File: src/rtl/game_pkg.sv
// Shared screen-coordinate widths, player box size and slime life-cycle states.
package game_pkg;

  localparam int X_W      = 10;
  localparam int Y_W      = 9;
  localparam int PLAYER_W = 32;
  localparam int PLAYER_H = 48;

  typedef enum logic [1:0] {
    WALK_R,
    WALK_L,
    SQUASH,
    DEAD
  } slime_state_t;

  // Half-open interval intersection; touching edges do not count.
  function automatic logic spans_overlap(input logic [10:0] a_lo, input logic [10:0] a_hi,
                                         input logic [10:0] b_lo, input logic [10:0] b_hi);
    return (a_lo < b_hi) && (b_lo < a_hi);
  endfunction

endpackage

File: src/rtl/slime_unit.sv
// One patrolling slime: walk/squash/dead FSM, position, step counter and
// player contact classification (stomp vs. side/below damage).
module slime_unit
  import game_pkg::*;
#(
  parameter int X_MIN         = 100,
  parameter int X_MAX         = 300,
  parameter int Y_TOP         = 400,
  parameter int SLIME_W       = 32,
  parameter int SLIME_H       = 24,
  parameter int P_W           = PLAYER_W,
  parameter int P_H           = PLAYER_H,
  parameter int STOMP_BAND    = 8,
  parameter int SQUASH_STEPS  = 25,
  parameter int RESPAWN_STEPS = 150
) (
  input  logic           clk,
  input  logic           reset,
  input  logic           en,
  input  logic           step,
  input  logic [X_W-1:0] player_x,
  input  logic [Y_W-1:0] player_y,
  input  logic           player_falling,
  output logic [X_W-1:0] slime_x,
  output logic           alive,
  output logic           squashed,
  output logic           damage,
  output logic           stomp_hit
);

  localparam int CNT_MAX = (SQUASH_STEPS > RESPAWN_STEPS) ? SQUASH_STEPS : RESPAWN_STEPS;
  localparam int CNT_W   = $clog2(CNT_MAX + 1);

  slime_state_t state, state_nxt;
  logic [X_W-1:0]   x_nxt;
  logic [CNT_W-1:0] cnt, cnt_nxt;
  logic             walking, overlap, damage_nxt;
  logic [10:0]      px_lo, px_hi, py_lo, py_hi, sx_lo, sx_hi;

  // 11-bit extents so right/bottom edges never wrap
  assign px_lo = {1'b0, player_x};
  assign px_hi = px_lo + 11'(P_W);
  assign py_lo = {2'b00, player_y};
  assign py_hi = py_lo + 11'(P_H);
  assign sx_lo = {1'b0, slime_x};
  assign sx_hi = sx_lo + 11'(SLIME_W);

  assign walking    = (state == WALK_R) || (state == WALK_L);
  assign overlap    = spans_overlap(px_lo, px_hi, sx_lo, sx_hi) &&
                      spans_overlap(py_lo, py_hi, 11'(Y_TOP), 11'(Y_TOP + SLIME_H));
  assign stomp_hit  = en && walking && overlap && player_falling &&
                      (py_hi <= 11'(Y_TOP + STOMP_BAND));
  assign damage_nxt = en && walking && overlap && !stomp_hit;

  always_comb begin
    state_nxt = state;
    x_nxt     = slime_x;
    cnt_nxt   = cnt;
    if (stomp_hit) begin
      state_nxt = SQUASH;
      cnt_nxt   = '0;
    end else if (step) begin
      case (state)
        WALK_R: begin
          if (slime_x == X_W'(X_MAX)) begin
            x_nxt     = slime_x - 1'b1;
            state_nxt = WALK_L;
          end else begin
            x_nxt = slime_x + 1'b1;
          end
        end
        WALK_L: begin
          if (slime_x == X_W'(X_MIN)) begin
            x_nxt     = slime_x + 1'b1;
            state_nxt = WALK_R;
          end else begin
            x_nxt = slime_x - 1'b1;
          end
        end
        SQUASH: begin
          if (cnt == CNT_W'(SQUASH_STEPS - 1)) begin
            state_nxt = DEAD;
            cnt_nxt   = '0;
          end else begin
            cnt_nxt = cnt + 1'b1;
          end
        end
        DEAD: begin
          if (cnt == CNT_W'(RESPAWN_STEPS - 1)) begin
            state_nxt = WALK_R;
            x_nxt     = X_W'(X_MIN);
            cnt_nxt   = '0;
          end else begin
            cnt_nxt = cnt + 1'b1;
          end
        end
        default: state_nxt = WALK_R;
      endcase
    end
  end

  always_ff @(posedge clk or posedge reset) begin
    if (reset) begin
      state    <= WALK_R;
      slime_x  <= X_W'(X_MIN);
      cnt      <= '0;
      alive    <= 1'b1;
      squashed <= 1'b0;
      damage   <= 1'b0;
    end else begin
      state    <= state_nxt;
      slime_x  <= x_nxt;
      cnt      <= cnt_nxt;
      alive    <= (state_nxt == WALK_R) || (state_nxt == WALK_L);
      squashed <= (state_nxt == SQUASH);
      damage   <= damage_nxt;
    end
  end

endmodule

File: src/rtl/slime_ctrl.sv
// Two patrolling slimes sharing one movement tick; registers the combined stomp pulse.
module slime_ctrl
  import game_pkg::*;
#(
  parameter int TICK_DIV      = 2_000_000,
  parameter int X0_MIN        = 100,
  parameter int X0_MAX        = 300,
  parameter int Y0            = 400,
  parameter int X1_MIN        = 400,
  parameter int X1_MAX        = 600,
  parameter int Y1            = 400,
  parameter int SLIME_W       = 32,
  parameter int SLIME_H       = 24,
  parameter int P_W           = PLAYER_W,
  parameter int P_H           = PLAYER_H,
  parameter int STOMP_BAND    = 8,
  parameter int SQUASH_STEPS  = 25,
  parameter int RESPAWN_STEPS = 150
) (
  input  logic           clk,
  input  logic           reset,
  input  logic           en,
  input  logic [X_W-1:0] player_x,
  input  logic [Y_W-1:0] player_y,
  input  logic           player_falling,
  output logic [X_W-1:0] slime_x0,
  output logic [X_W-1:0] slime_x1,
  output logic [1:0]     slime_alive,
  output logic [1:0]     slime_squashed,
  output logic [1:0]     slim_damage,
  output logic           stomp
);

  localparam int DIV_W = $clog2(TICK_DIV + 1);

  logic [DIV_W-1:0] div_q;
  logic             step;
  logic [1:0]       stomp_hit;

  assign step = en && (div_q == DIV_W'(TICK_DIV - 1));

  always_ff @(posedge clk or posedge reset) begin
    if (reset) begin
      div_q <= '0;
      stomp <= 1'b0;
    end else begin
      stomp <= |stomp_hit;
      if (en) div_q <= step ? '0 : div_q + 1'b1;
    end
  end

  slime_unit #(
    .X_MIN(X0_MIN), .X_MAX(X0_MAX), .Y_TOP(Y0), .SLIME_W(SLIME_W), .SLIME_H(SLIME_H),
    .P_W(P_W), .P_H(P_H), .STOMP_BAND(STOMP_BAND),
    .SQUASH_STEPS(SQUASH_STEPS), .RESPAWN_STEPS(RESPAWN_STEPS)
  ) u_slime0 (
    .clk(clk), .reset(reset), .en(en), .step(step),
    .player_x(player_x), .player_y(player_y), .player_falling(player_falling),
    .slime_x(slime_x0), .alive(slime_alive[0]), .squashed(slime_squashed[0]),
    .damage(slim_damage[0]), .stomp_hit(stomp_hit[0])
  );

  slime_unit #(
    .X_MIN(X1_MIN), .X_MAX(X1_MAX), .Y_TOP(Y1), .SLIME_W(SLIME_W), .SLIME_H(SLIME_H),
    .P_W(P_W), .P_H(P_H), .STOMP_BAND(STOMP_BAND),
    .SQUASH_STEPS(SQUASH_STEPS), .RESPAWN_STEPS(RESPAWN_STEPS)
  ) u_slime1 (
    .clk(clk), .reset(reset), .en(en), .step(step),
    .player_x(player_x), .player_y(player_y), .player_falling(player_falling),
    .slime_x(slime_x1), .alive(slime_alive[1]), .squashed(slime_squashed[1]),
    .damage(slim_damage[1]), .stomp_hit(stomp_hit[1])
  );

endmodule

File: config.mk
export PLATFORM = asap7
export DESIGN_NAME = slime_ctrl
export DESIGN_NICKNAME = d
export VERILOG_FILES = /design/src/rtl/game_pkg.sv /design/src/rtl/slime_unit.sv /design/src/rtl/slime_ctrl.sv
export SDC_FILE = /design/constraint.sdc
export NUM_CORES = 1
export LEC_CHECK = 0
export BUFFER_PORTS_ARGS = -buffer_cell BUFx2_ASAP7_75t_R
export CAP_MARGIN = 5
export CORE_ASPECT_RATIO = 2
export CORE_MARGIN = 1
export CORE_UTILIZATION = 35
export CORNER = WC
export CTS_BUF_LIST = BUFx8_ASAP7_75t_R
export CTS_CLUSTER_DIAMETER = 40
export DETAILED_ROUTE_END_ITERATION = 12
export SYNTH_ARGS = -nofsm -noshare
export SYNTH_HDL_FRONTEND = slang
export SYNTH_HIERARCHICAL = 1
export SYNTH_MINIMUM_KEEP_SIZE = 0
export SYNTH_SLANG_ARGS = --single-unit
File: constraint.sdc
# times in ps, capacitances in fF
create_clock -name clk -period 879 [get_ports clk]
set_input_delay 43.95 -clock clk [delete_from_list [all_inputs] [get_ports clk]]
set_output_delay 43.95 -clock clk [all_outputs]
set_load 2 [all_outputs]
==> results.md <==
Status:
- The run finished with clean final reports.

Drt:
- The number of violations reported at the end of detailed-routing iteration 0 is 106.
- The detail-routed net length per standard cell is 2.14 µm.
- For this run, the detailed router's first-pass iteration total came to 4.
- The count of nets left with antenna violations after detail routing is 0.
- After detailed routing, the number of vias per cell comes to 7.07.
- The final route contains 6,635 vias.
- After detailed routing, the number of remaining DRC violations is 0.
- After detailed routing, the total wire length is 2010 µm.

Setup path:
- Data on the critical path arrives at its endpoint at 766 ps.
- The signal on the critical path passes through OR4x1 -> XOR2x2 -> AO21x1 -> OA211x2 -> AO21x1 -> OR3x1 -> NAND2x1 -> OA211x2.
- The worst path required time is 931 ps.
- On the worst path, the slowest cell contributes a delay of 142 ps.
- STA classifies the critical path startpoint as a flop.
- The critical path contains buffers and inverters numbering 0 combined.
- Along the worst path, the maximum fanout reaches 13.
- The cell family with the largest share of critical-path delay is simple AND/OR/NAND/NOR gates.
- The nature of the critical path endpoint is a flop.
- The depth of the most critical reg-to-reg path is 8.
- The critical path depth in cells is 8.
- The startpoint-to-endpoint class of the critical path is reg -> reg.
- The cell type of the slowest stage on the worst timing path is DFFASRHQNx1.

Timing:
- Setup repair after global routing left no endpoint under its margin.
- The final max-slew violation count was 0.
- The count of endpoints failing hold in the final timing report is 0.
- The fmax is 1400 MHz.
- The maximum clock skew at final layout is 4.79 ps.
- The measured slew at the worst slew-check pin is 212 ps.
- The total setup violations reported at the end of the flow is 0.
- The final worst hold slack is 14.9 ps.
- The final critical path time including I/O delays and setup is 714 ps.
- The fraction of the cycle the final worst path needs is 81.3%.
- The total negative slack for setup checks is 0 ps.
- Headroom to the max-slew limit came out at 33.9%.

Synthesis:
- The cell area after technology mapping is 87.7 µm².
- The average footprint of a synthesized cell is 0.128 µm².
- By area the synthesized netlist is led by DFFASRHQNx1 (29%), AO21x1 (5.6%), INVx1 (3.9%), OA21x2 (3.7%), NOR2x1 (3.7%).
- After synthesis, the largest area contributor takes up 29.4% of total cell area.
- The yosys synthesis warning count is 34.
- The post-synthesis async set-or-reset flop share is 100%.
- The count of distinct cell types in the synthesized netlist is 55.
- The main flop type after synthesis is DFFASRHQNx1.
- After synthesis the netlist holds a flip-flop and latch count of 68.
- The dominant cell type by area after synthesis is DFFASRHQNx1.
- The synthesized instance count is 684.
- For this run, the register share of the synthesized area comes to 29.4%.

Floorplanning:
- The die covers 322 µm².
- The floorplan has 82 rows.
- The effective utilization at floorplan is 35.6%.
- The standard cell core area is 246 µm².
- For this design the top-level I/O count stands at 50.
- The floorplan step set the die height to 24.4 µm.
- The width of the die is 13.2 µm.

Clock tree:
- The number of sinks handled by clock tree synthesis is 68.
- The number of buffers on the longest clock path is 2.
- The clock root buffer is BUFx8.
- TritonCTS built the clock tree.
- Once the clock tree was built, the setup fixing pass inserted 0 buffers.
- Clock-pin slew was measured on the worst setup and hold paths at 24 ps.
- The number of clock buffers added by TritonCTS is 9.
- The insertion delay of the later-clocked pin in the worst-skew pair is 78 ps.
- The clock tree synthesis step divided the H-tree into 3 levels.

Global route:
- The global-route wire length before repair is 3130 µm.
- The largest net degree at the start of global routing is 24.
- The overall fraction of global-route tracks in use is 7.63%.
- The total overflow reported by the global router is 0.
- The number of global-route vias before repair is 6,103.

Placed design:
- The half-perimeter wire length after placement is 1570 µm.
- Once placement finished, the instance area stood at 94.6 µm².
- Counting tap cells, the placed design contains a total of 921 instances.
- At the end of routability-driven placement, the weighted congestion stood at 0.552.
- The count of buffers added on input and output ports is 49.

Min path:
- The worst hold-check path type is in -> async.

Layout:
- The layout overhead on the synthesized area is 10.6%.
- The post-route cell area is 97.0 µm².
- The final layout contains 792 nets.
- The filler cell count is 1,295.
- The sequential cell area is 25.8 µm².
- Cells with a size suffix above 1 make up 30.7% of the layout.
- Once layout is complete, the cells apart from fillers number 938.
- The most common cell after layout, fill and taps aside is INVx1.
- The library cells used most frequently in the layout, excluding fill and tap cells, are INVx1 (81), DFFASRHQNx1 (68), TIEHIx1 (68), AO21x1 (56), BUFx2 (55).
- The antenna cell count is 0.
- The area occupied by multi-input gates is 53.5 µm².

Job:
- The tool flagged a number of max-cap violations equal to 0.

Power:
- The total power divided by cell area is 1710 mW/mm².
- The analysis attributes to cell leakage a power of 1080 nW.
- Across the VDD grid, the largest voltage drop is 1.55 mV.
## worst register-to-register path: cells and delay by family (launching register included)
family           cells  stage delay (ps)
AO/OA/AOI/OAI        4              205
XOR/XNOR             1               49
flip-flops           1              142
AND/OR/NAND/NOR      3              292
## per-stage QoR
| step | util [%] | power (mW) | setup slack, ps |
|---|---|---|---|
| after global routing | 39.4 | 0.172 | 149 |
| after floorplan | - | 0.0986 | 261 |
| after detailed placement | 38.4 | 0.104 | 174 |
| after global placement | 38.4 | 0.104 | 170 |
| after CTS | 39.4 | 0.167 | 172 |
| final | 39.4 | 0.166 | 165 |
## sequential cells by signal (all words and copies together) (netlist names)
name / cells
div_q: 21
stomp: 1
u_slime0/alive: 1
u_slime0/cnt: 8
u_slime0/damage: 1
u_slime0/slime_x: 10
u_slime0/squashed: 1
u_slime0/state: 2
u_slime1/alive: 1
u_slime1/cnt: 8
u_slime1/damage: 1
u_slime1/slime_x: 10
u_slime1/squashed: 1
u_slime1/state: 2
## per-layer routing
metal | wire length [µm] | up-vias | part of all wire [%] | track usage (%)
M1 | - | 2537 | - | -
M2 | 654 | 3802 | 33 | 13.4
M3 | 1190 | 258 | 59 | 19.0
M4 | 117 | 38 | 5.8 | 2.04
M5 | 43 | 0 | 2.1 | 2.03
M6 | 0 | 0 | 0 | 0
M7 | 0 | - | 0 | 0
## timing repair
item / in CTS / in global routing
hold buffers: 1 / 0
resized for setup: 0 / 0
hold endpoints to repair: 5 / 0
## synth_stat cells (10+ instances only)
master,count
INVx1,79
DFFASRHQNx1,68
AO21x1,56
NOR2x1,37
OR3x1,37
AND3x1,36
OA21x2,32
NAND2x1,30
BUFx2,27
AND2x2,24
OA211x2,23
OR2x2,19
OAI21x1,16
XNOR2x2,16
XOR2x2,16
AO32x1,14
AND4x1,13
AND5x1,10
AO22x1,10
OR4x1,10
## area by class of cell
cell class	count	area share [%]
Clock buffer	11	1.98
Clock inverter	5	0.346
Inverter	83	3.80
Multi-Input combinational cell	484	55.1
Sequential cell	68	26.6
Tap cell	164	4.93
Tie cell	68	3.07
Timing Repair Buffer	55	4.13
## logic make-up after synthesis
logic type | after synthesis | synth area share [%]
buf+inv | 129 | 9.45
flops | 68 | 29.4
other cells | 3 | 0.150
compound gates | 202 | 27.0
simple gates | 245 | 27.3
xor+xnor | 33 | 6.05
fa+ha+maj | 4 | 0.599
## report_power, final
group / internal (mW) / switching (mW)
Sequential: 0.0608 / 0.00882
Clock: 0.0347 / 0.0276
Combinational: 0.0169 / 0.0158
## path summary, 6_finish.rpt
path	startpoint	end	slack [ps]
max	u_slime1/slime_x[6]	u_slime1/slime_x[7]	165
min	reset	u_slime0/cnt[4]	15
max reg2reg	u_slime1/slime_x[6]	u_slime1/slime_x[7]	165
min reg2reg	div_q[20]	div_q[20]	100
max in group asynchronous	reset	u_slime0/slime_x[5]	691
min in group clk	en	div_q[0]	27
Note: power is estimated with default switching activity, not from simulation.
